File: src/rtl/display_scan_5.sv
// display_scan_5: 5-digit time-multiplexed 7-segment scan driver.
// Walks sel through 0..4, decodes the returned digit to active-low segments,
// drives one active-low anode per slot after a dead-time window, and pulses
// frame_done once per full 5-digit sweep.
module display_scan_5 #(
  parameter int N     = 4,
  parameter int DIV   = 50000,
  parameter int BLANK = 16
) (
  input  logic         clk,
  input  logic         rst_n,
  input  logic         en,
  input  logic [4:0]   blank_mask,
  input  logic [N-1:0] digit_in,
  output logic [2:0]   sel,
  output logic [4:0]   an_n,
  output logic [6:0]   seg_n,
  output logic         frame_done
);

  localparam int             CW   = $clog2(DIV);
  localparam logic [CW-1:0]  LAST = CW'(DIV - 1);

  logic [CW-1:0] r_cnt;
  logic [2:0]    r_sel;
  logic [4:0]    r_an_n;
  logic [6:0]    r_seg_n;
  logic          r_frame_done;

  logic [3:0]    w_dig;
  logic          w_slot_end;
  logic          w_past_blank;
  logic [4:0]    w_onehot;
  logic          w_masked;

  // Only the low nibble is decoded; narrow inputs are zero-extended.
  generate
    if (N >= 4) begin : g_wide
      assign w_dig = digit_in[3:0];
    end else begin : g_narrow
      assign w_dig = {{(4-N){1'b0}}, digit_in};
    end
  endgenerate

  // With no dead time the anode is lit for the whole slot; skipping the
  // compare avoids a trivially-true unsigned comparison.
  generate
    if (BLANK == 0) begin : g_noblank
      assign w_past_blank = 1'b1;
    end else begin : g_blank
      assign w_past_blank = (r_cnt >= CW'(BLANK));
    end
  endgenerate

  assign w_slot_end = (r_cnt == LAST);
  assign w_onehot   = 5'b00001 << r_sel;
  assign w_masked   = |(w_onehot & blank_mask);

  function automatic logic [6:0] hex7(input logic [3:0] d);
    case (d)
      4'h0: hex7 = 7'h40;  4'h1: hex7 = 7'h79;
      4'h2: hex7 = 7'h24;  4'h3: hex7 = 7'h30;
      4'h4: hex7 = 7'h19;  4'h5: hex7 = 7'h12;
      4'h6: hex7 = 7'h02;  4'h7: hex7 = 7'h78;
      4'h8: hex7 = 7'h00;  4'h9: hex7 = 7'h10;
      4'hA: hex7 = 7'h08;  4'hB: hex7 = 7'h03;
      4'hC: hex7 = 7'h46;  4'hD: hex7 = 7'h21;
      4'hE: hex7 = 7'h06;  default: hex7 = 7'h0E;
    endcase
  endfunction

  // Prescaler and digit select: advance sel on the prescaler wrap, hold while disabled.
  always_ff @(posedge clk) begin
    if (!rst_n) begin
      r_cnt <= '0;
      r_sel <= 3'd0;
    end else if (en) begin
      if (w_slot_end) begin
        r_cnt <= '0;
        r_sel <= (r_sel == 3'd4) ? 3'd0 : r_sel + 3'd1;
      end else begin
        r_cnt <= r_cnt + CW'(1);
      end
    end
  end

  // Display outputs: registered from the current sel/cnt so anode and segments stay aligned.
  always_ff @(posedge clk) begin
    if (!rst_n) begin
      r_an_n       <= 5'b11111;
      r_seg_n      <= 7'h7F;
      r_frame_done <= 1'b0;
    end else begin
      r_seg_n      <= en ? hex7(w_dig) : 7'h7F;
      r_an_n       <= (en && w_past_blank && !w_masked) ? ~w_onehot : 5'b11111;
      r_frame_done <= en && w_slot_end && (r_sel == 3'd4);
    end
  end

  assign sel        = r_sel;
  assign an_n       = r_an_n;
  assign seg_n      = r_seg_n;
  assign frame_done = r_frame_done;

endmodule

File: config.mk
export PLATFORM = ihp-sg13g2
export DESIGN_NAME = display_scan_5
export DESIGN_NICKNAME = d
export VERILOG_FILES = /design/src/rtl/display_scan_5.sv
export SDC_FILE = /design/constraint.sdc
export NUM_CORES = 1
export LEC_CHECK = 0
export ABC_AREA = 1
export BUFFER_PORTS_ARGS = -buffer_cell sg13g2_buf_1
export CAP_MARGIN = 30
export CORE_MARGIN = 20
export CORE_UTILIZATION = 60
export CTS_CLUSTER_DIAMETER = 50
export DETAILED_ROUTE_END_ITERATION = 10
export HOLD_SLACK_MARGIN = 0.1
export PLACE_DENSITY_LB_ADDON = 0.08
export SETUP_SLACK_MARGIN = 0.15
export SLEW_MARGIN = 30
export SYNTH_ARGS = -nofsm -noshare
export SYNTH_HDL_FRONTEND = slang
export SYNTH_SLANG_ARGS = --single-unit
File: constraint.sdc
create_clock -name clk -period 2.7 [get_ports clk]
set_clock_uncertainty 0.1 [all_clocks]
set_input_delay 0.54 -clock clk [delete_from_list [all_inputs] [get_ports clk]]
set_output_delay 0.54 -clock clk [all_outputs]
set_load 0.02 [all_outputs]
==> metrics, run 1 <==
# DRC 0; Detailed Route WL 4.81 mm; final hold violations 0; routed vias/inst 5.33; CP Buf/Inv Count 1; hold buffers post-CTS 0; Netlist cell types 23; Final Setup Violations 0; aggregate global-route resource usage 5.82%; Reg clk slew, reported paths 40 ps; CP cell instances buf_1 -> nand2_1 -> nor2_2 -> nand3_1 -> nor2_2 -> nand2_2 -> nor3_2 -> nand3_1 -> a21oi_1; clock root buffer buf_4; Avg Cell Area, Syn 15.0 µm²; HPWL Detailed 3.75 mm; Area contributors post-synth dfrbpq_1 53%, nor3_1 7.7%, nor2_1 6.9%; first-pass GRT wire length 7.70 mm; Slowest-stage cell, CP nand3_1; Total Die Area 0.0121 mm²; crit path time final 1410 ps; PD cells 257 mW/mm²; nets 277; largest net degree at the start of global routing 9; Max-slew headroom 83.6%; maximum vdd drop 2.45 mV; Mapped Cells 196; Compound-Gate Fraction of Synth Area 5.50%; sequential fraction of the synthesis area 53.4%; Area growth syn-to-layout 18.8%; Worst path max stage delay 140 ps; core area 0.00447 mm²; die width 110 µm; Synth Register Bits 32; leading area contributor after synthesis dfrbpq_1; CP top delay family simple AND/OR/NAND/NOR gates; Lkg Pwr 76.0 nW; port bufs 27; final setup TNS 0 ps; Worst Path Max Fanout 5; Vias 1403; CP arrival 1390 ps; Post-Syn Area 0.00294 mm²; Ys Warns 1; CTS tree built; worst skew pair latency 210 ps; Max clock buf depth 2; # resized after CTS 0; DRT Pass-1 Iters 4; outcome finished, final reports clean; initial cell density of the core 65.6%; combinational family with the most area after synthesis simple AND/OR/NAND/NOR gates; diodes inserted 0; Slew Viols, Final 0; Top Ports 28; RSZ-0062 raised after global routing no; fin crit share 52.3%; post-synthesis mux area share 0%; Worst-Margin Slew 410 ps; simple-gate share of the synthesized area 34.4%; max_cap viols 0; CTS buffer count 9; Sink Count 32; Die Ht 110 µm; post-route ant nets 0; initial antenna violation count 0; Max Fclk 709 MHz; CP required 2680 ps; fraction of layout cells with a size suffix above 1 9.51%; Tapcells 0; Synth top area share 53.4%; CTS H-Tree Depth 3; total gr overflow 0; Setup crit end kind register; startpoint types primary input; Hold Path Class reg -> reg; vias in the first global route 1326; Initial DRC Count 56; max-fanout violation count 0; routed length per instance 18.3 µm; row count 17; Setup CP Type in -> reg; post-synthesis xor/xnor area fraction 0.494%; commonest non-fill, non-tap cells in the layout 32 x dfrbpq_1, 32 x tiehi, 29 x buf_1; setup bufs post-CTS 0; GP Congestion 0.500; post-layout util 78.0%
cell usage after synthesis, drive strengths merged:
cell type,n
dfrbpq,32
a21o,1
nand2b,2
nor3,29
a22oi,2
nand4,7
nand2,29
nor4,1
buf,2
and2,1
nand3b,1
nand3,10
nor2,32
nor2b,2
inv,29
a21oi,6
tiehi,1
xnor2,1
o21ai,8
worst register-to-register path, stage delays in order (launching register included):
cell,delay (ps)
dfrbpq_1,220
inv_1,90
nor3_1,60
a22oi_1,90
nand3_1,90
nor4_1,340
nand2_1,120
through the flow:
stage | power [W] | worst slack, ps | instances | hold slack (ps) | area, µm²
detailed placement | 0.000674 | 1070 | 254 | 196 | 3360
global route | 0.000926 | 1200 | 263 | 229 | 3490
CTS | 0.000901 | 1300 | 263 | 207 | 3490
finish | 0.000896 | 1290 | 263 | 208 | 3490
global placement | 0.000674 | 1090 | 254 | 197 | 3360
floorplan | 0.000661 | 1340 | 227 | 185 | 3160
path summary, 6_finish.rpt:
path         cells past startpoint  slack (ps)        end       from
min                              2         210  r_cnt[10]  r_cnt[10]
max                              9        1290  r_cnt[15]         en
min reg2reg                      2         210  r_cnt[10]  r_cnt[10]
max reg2reg                      6        1450    an_n[1]     sel[1]
flip-flops by register name, indices dropped and copies added (netlist names):
signal and count:
frame_done 1, seg_n 7, sel 3, an_n 5, r_cnt 16
cells by family after synthesis:
logic type / Yosys count
simple gates: 114
flops: 32
buf+inv: 31
compound gates: 17
xor+xnor: 1
other cells: 1
where the power goes:
group          internal, W  switching, W   total, W
combinational    0.0000111     0.0000268  0.0000379
sequential        0.000629    0.00000229   0.000631
clock             0.000122      0.000105   0.000227
total             0.000762      0.000134   0.000896
final cells by class:
type                       instances  area [µm²]
tie                               32         232
timing repair buffer              29         210
fill                             202         985
clock buffer                       9         131
multi-input combinational        132        1190
inverter                          29         160
sequential                        32        1570
routing by layer:
metal | vias to the layer above | routed length [µm] | global-route usage, %
Metal4 | 0 | 156 | 0
Metal2 | 600 | 2720 | 16.2
Metal5 | - | 0 | 0
Metal1 | 770 | - | -
Metal3 | 33 | 1940 | 8.12
(Power assumes the default switching activity.)
==> run 2, diff against run 1 <==
--- a/config.mk
+++ b/config.mk
@@ -9,7 +9,7 @@
 export BUFFER_PORTS_ARGS = -buffer_cell sg13g2_buf_1
 export CAP_MARGIN = 30
 export CORE_MARGIN = 20
-export CORE_UTILIZATION = 60
+export CORE_UTILIZATION = 50
 export CTS_CLUSTER_DIAMETER = 50
 export DETAILED_ROUTE_END_ITERATION = 10
 export HOLD_SLACK_MARGIN = 0.1
==> constraint.sdc (replaced) <==
create_clock -name clk -period 1.2 [get_ports clk]
set_clock_uncertainty 0.1 [all_clocks]
set_input_delay 0.24 -clock clk [delete_from_list [all_inputs] [get_ports clk]]
set_output_delay 0.24 -clock clk [all_outputs]
set_load 0.02 [all_outputs]
==> metrics, run 2 (same netlist as run 1, synthesis figures left out) <==
vias in the first global route 1460 (+10%); initial cell density of the core 53.6% (-12 points); Slew Viols, Final 0 (unchanged); commonest non-fill, non-tap cells in the layout 63 x buf_1, 32 x tiehi, 21 x nor2_1; post-layout util 75.1% (-2.9 points); CP top delay family simple AND/OR/NAND/NOR gates; routed vias/inst 5.07 (-4.9%); Max clock buf depth 2 (unchanged); fraction of layout cells with a size suffix above 1 27.9% (+18 points); Total Die Area 0.0136 mm² (+13%); Worst Setup Slack, final 10.7 ps (-1280 ps); initial antenna violation count 0 (unchanged); die width 117 µm (+6.1%); DRT Pass-1 Iters 4 (unchanged); Worst-Margin Slew 217 ps (-194 ps); max_cap viols 0 (unchanged); Max Fclk 841 MHz; largest register by flop count r_cnt; Die Ht 117 µm (+6.1%); Worst Path Max Fanout 2 (-3); PD cells 492 mW/mm² (+91%); CTS tree built; final setup TNS 0 ps (unchanged); HPWL Detailed 3.89 mm (+3.6%); CP required 1210 ps (-1470 ps); startpoint types register; CP arrival 1190 ps (-200 ps); worst skew pair latency 220 ps (about the same); R2R depth 8 (+2); max reg flops 16 (unchanged); post-route ant nets 0 (unchanged); CTS buffer count 9 (unchanged); Worst Hold Path Cells 3 (+1); GP Congestion 0.488 (-2.2%); register area 0.00159 mm² (+1.7%); max-fanout violation count 0 (unchanged); port bufs 27 (unchanged); row count 19 (+2); routed length per instance 18.8 µm (+2.7%); worst reg2reg setup slack 10 ps (-1440 ps); reg-to-reg critical path startpoint r_cnt[0]; Worst path max stage delay 200 ps (+60 ps); Area growth syn-to-layout 40.2%; Setup crit end kind register; Sink Count 32 (unchanged); Tapcells 0 (unchanged); first-pass GRT wire length 8.65 mm (+12%); RR Endpoint r_cnt[9]; CTS H-Tree Depth 3 (unchanged); Vias 1583 (+13%); largest net degree at the start of global routing 9 (unchanged); core area 0.00548 mm² (+23%); RSZ-0062 raised after global routing yes; Detailed Route WL 5.86 mm (+22%); Final Setup Violations 0 (unchanged); diodes inserted 0 (unchanged); Multi-input gate area 0.00132 mm² (+11%); Setup CP Type reg -> reg; most numerous cell on the critical path buf_1; total gr overflow 0 (unchanged); Lkg Pwr 107 nW (+40%); clock root buffer buf_4; fillcell total 260 (+29%); Initial DRC Count 82 (+46%); aggregate global-route resource usage 5.73% (-0.091 points); Inst Count DP 273 (+7.5%); Hold Path End seg_n[1]; Hold Path Class in -> reg; maximum vdd drop 3.48 mV (+42%); Post-Layout Cell Count 312 (+19%); Max-slew headroom 91.4% (+7.7 points); dpl ws -56.2 ps (-1130 ps); final hold violations 0 (unchanged); nets 326 (+18%); most common cell after layout, fill and taps aside buf_1; CP Buf/Inv Count 3 (+2); outcome finished, final reports clean; # DRC 0 (unchanged); fin crit share 99.1%; Top Ports 28 (unchanged); CP cell instances buf_8 -> buf_1 -> nand3_1 -> nor2_1 -> nand4_1 -> nor2b_1 -> buf_1 -> nor3_2; Slowest-stage cell, CP dfrbpq_2; Hold Path Origin digit_in[0]; Reg clk slew, reported paths 40 ps (about the same); crit path time final 1190 ps
run 2: worst max path at each step:
| stage | startpoint | endpoint | slack [ps] | depth (start not counted) |
|---|---|---|---|---|
| floorplan | en | r_cnt[15] | 140 | 8 |
| global placement | en | r_cnt[15] | -30 | 9 |
| detailed placement | en | r_cnt[15] | -60 | 9 |
| CTS | r_cnt[3] | r_cnt[15] | 40 | 8 |
| global route | r_cnt[0] | r_cnt[10] | -50 | 8 |
| finish | r_cnt[0] | r_cnt[9] | 10 | 8 |
run 2: layout make-up:
class                      count  share of cell area, %
sequential                    32                   38.8
tie                           32                   5.64
multi-input combinational    132                   32.1
clock buffer                   9                   3.17
timing repair buffer          78                   15.8
inverter                      29                   4.45
run 2: timing repair:
action | 4_1_cts | 5_1_grt
setup endpoints to repair | 18 | 21
hold buffers | 0 | 0
pin swaps | 21 | 24
setup buffers | 21 | 9
gates resized for setup | 33 | 30
run 2: power breakdown:
part | switching (W) | internal (W)
sequential | 0.00000403 | 0.00142
combinational | 0.0000672 | 0.0000357
clock | 0.000224 | 0.000273
total | 0.000295 | 0.00173
run 2: routing by layer:
layer   vias to the layer above  wire length, µm  global-route usage [%]
Metal5                        -                0                       0
Metal4                        0              441                   0.484
Metal3                       63             2210                    7.71
Metal2                      648             3210                    15.9
Metal1                      872                -                       -
run 2: metrics by stage:
step	hold WS [ps]	total power (W)	cell area [µm²]
floorplan	185	0.00149	3170
global placement	198	0.00152	3510
detailed placement	205	0.00152	3510
CTS	154	0.00203	3880
global route	170	0.00210	4120
finish	159	0.00202	4120
run 2: worst reg2reg max path, stage by stage (launching register included):
cell and delay [ps]:
dfrbpq_2 200, buf_8 80, buf_1 70, nand3_1 80
nor2_1 80, nand4_1 130, nor2b_1 170, buf_1 130
nor3_2 40
==> run 3, diff against run 2 <==
==> constraint.sdc (replaced) <==
create_clock -name clk -period 1.2 [get_ports clk]
set_clock_uncertainty 0.1 [all_clocks]
set_input_delay 0.24 -clock clk [delete_from_list [all_inputs] [get_ports clk]]
set_output_delay 0.24 -clock clk [all_outputs]
set_load 0.05 [all_outputs]
==> metrics, run 3 (same netlist as run 1, synthesis figures left out) <==
outcome finished, final reports clean; most numerous cell on the critical path nand2_2; die width 117 µm (unchanged); Total Die Area 0.0136 mm² (unchanged); Max Fclk 913 MHz (+8.5%); fillcell total 252 (-3.1%); fraction of layout cells with a size suffix above 1 26.5% (-1.3 points); # DRC 0 (unchanged); startpoint types register; RSZ-0062 raised after global routing yes; Metal4 Wirelength 119 µm (-73%); Die Ht 117 µm (unchanged); CP top delay family simple AND/OR/NAND/NOR gates; largest register by flop count r_cnt; maximum vdd drop 3.02 mV (-13%); initial cell density of the core 53.6% (unchanged); Inst Count DP 272 (-0.37%); HPWL Detailed 3.86 mm (-0.65%); DRT Pass-1 Iters 4 (unchanged); commonest non-fill, non-tap cells in the layout 81 x buf_1, 32 x tiehi, 20 x nor2_1; aggregate global-route resource usage 5.36% (-0.36 points); post-route ant nets 0 (unchanged); Vias 1565 (-1.1%); Worst path max stage delay 200 ps (about the same); initial antenna violation count 0 (unchanged); Initial DRC Count 44 (-46%); port bufs 27 (unchanged); vias in the first global route 1456 (-0.27%); register area 0.00159 mm² (unchanged); CP Buf/Inv Count 3 (unchanged); Hold Path Class in -> reg; CP arrival 1100 ps (-90 ps); final hold violations 0 (unchanged); Combinational Power Share 5.1% (about the same); NetSw 0.000336 W (+14%); Detailed Route WL 5.40 mm (-7.9%); Worst Setup Slack, final 104 ps (+93.5 ps); total gr overflow 0 (unchanged); CTS buffer count 9 (unchanged); largest net degree at the start of global routing 9 (unchanged); Layout Cell Area excl Fill 0.00414 mm² (+0.57%); Top Ports 28 (unchanged); Slew Viols, Final 0 (unchanged); row count 19 (unchanged); Multi-input gate area 0.00132 mm² (+0.14%); Int Power 0.00179 W (+3.4%); worst skew pair latency 220 ps (about the same); most common cell after layout, fill and taps aside buf_1; Setup crit end kind register; diodes inserted 0 (unchanged); CP required 1210 ps (about the same); post-layout util 75.5% (+0.43 points); PD cells 513 mW/mm² (+4.3%); crit path time final 1100 ps (-93.5 ps); max reg flops 16 (unchanged); Sink Count 32 (unchanged); Tapcells 0 (unchanged); max_cap viols 0 (unchanged); Worst-Margin Slew 232 ps (+16.0 ps); first-pass GRT wire length 8.22 mm (-5.0%); fin crit share 91.3% (-7.8 points); Lkg Pwr 104 nW (-2.3%); Post-Layout Cell Count 324 (+3.8%); routed vias/inst 4.83 (-4.8%); Sw Share 15.8% (+1.2 points); Reg clk slew, reported paths 40 ps (about the same); Metal3 wire length 2.20 mm (-0.32%); CP cell instances nand2_2 -> buf_2 -> nor2_2 -> inv_1 -> nor3_2 -> nand2_2 -> nand2_2 -> buf_1 -> nor3_2; routed length per instance 16.7 µm (-11%); CTS tree built; Clock power frac 27.9% (+3.3 points); max-fanout violation count 0 (unchanged); Placed Instance Area 0.00351 mm² (unchanged); hold buffers post-CTS 0 (unchanged); clock root buffer buf_4; Area growth syn-to-layout 41.0%; Worst Path Max Fanout 7 (+5); Final Setup Violations 0 (unchanged); Max-slew headroom 90.7% (-0.64 points); Slowest-stage cell, CP dfrbpq_2; wl on Metal2 3.07 mm (-4.2%); Max clock buf depth 2 (unchanged); core area 0.00548 mm² (unchanged); share of power burned in registers 67.0% (-3.3 points); CTS H-Tree Depth 3 (unchanged); Setup CP Type reg -> reg; nets 331 (+1.5%); dpl ws -33.6 ps (+22.6 ps); GP Congestion 0.500 (+2.4%)
run 3: cell count changes in the layout (fill, tap and decap cells not counted), sizes merged:
cell  change
buf      +12
run 3: worst paths after layout:
kind,from,endpoint,slack [ps],cells past startpoint
worst max-delay path,r_cnt[9],r_cnt[4],100,9
worst min-delay path,digit_in[0],seg_n[1],150,3
worst min register to register,r_cnt[15],r_cnt[15],240,2
worst max register to register,r_cnt[9],r_cnt[4],100,9
run 3: cell type report:
type	instances	area share (%)
Sequential cell	32	38.5
Multi-Input combinational cell	132	32.0
Timing Repair Buffer	83	14.9
Tie cell	32	5.61
Inverter	29	4.52
Clock buffer	16	4.38
run 3: power by group through the flow:
stage / Sequential [W] / Clock, W / Combinational [W]
floorplan: 0.00146 / 0 / 0.0000467
global placement: 0.00144 / 0 / 0.0000992
detailed placement: 0.00144 / 0 / 0.000100
CTS: 0.00142 / 0.000614 / 0.000104
global route: 0.00142 / 0.000663 / 0.000120
finish: 0.00142 / 0.000593 / 0.000107
run 3: through the flow:
stage               hold WS (ps)  setup TNS, ps  total power [W]
finish                       148              0          0.00212
global route                 155              0          0.00221
CTS                          144              0          0.00214
detailed placement           196          -33.6          0.00154
global placement             198              0          0.00153
floorplan                    185              0          0.00150
run 3: per-layer routing:
layer | vias up | GRT usage [%] | part of all wire, %
Metal1 | 889 | - | -
Metal2 | 648 | 13.8 | 57
Metal3 | 28 | 8.38 | 41
Metal4 | 0 | 0 | 2.2
Metal5 | - | 0 | 0
run 3: worst register-to-register path: cells and delay by family (launching register included):
kind,cells,stage delay (ps)
buffers and inverters,3,240
DFF,1,200
and+or+nand+nor,6,450
run 3: repair_timing:
item | 4_1_cts | 5_1_grt
endpoints found under the setup margin | 17 | 21
cloned | 0 | 0
setup buffers | 21 | 15
pin swaps | 18 | 17
resized for setup | 24 | 32
endpoints found under the hold margin | 0 | 0
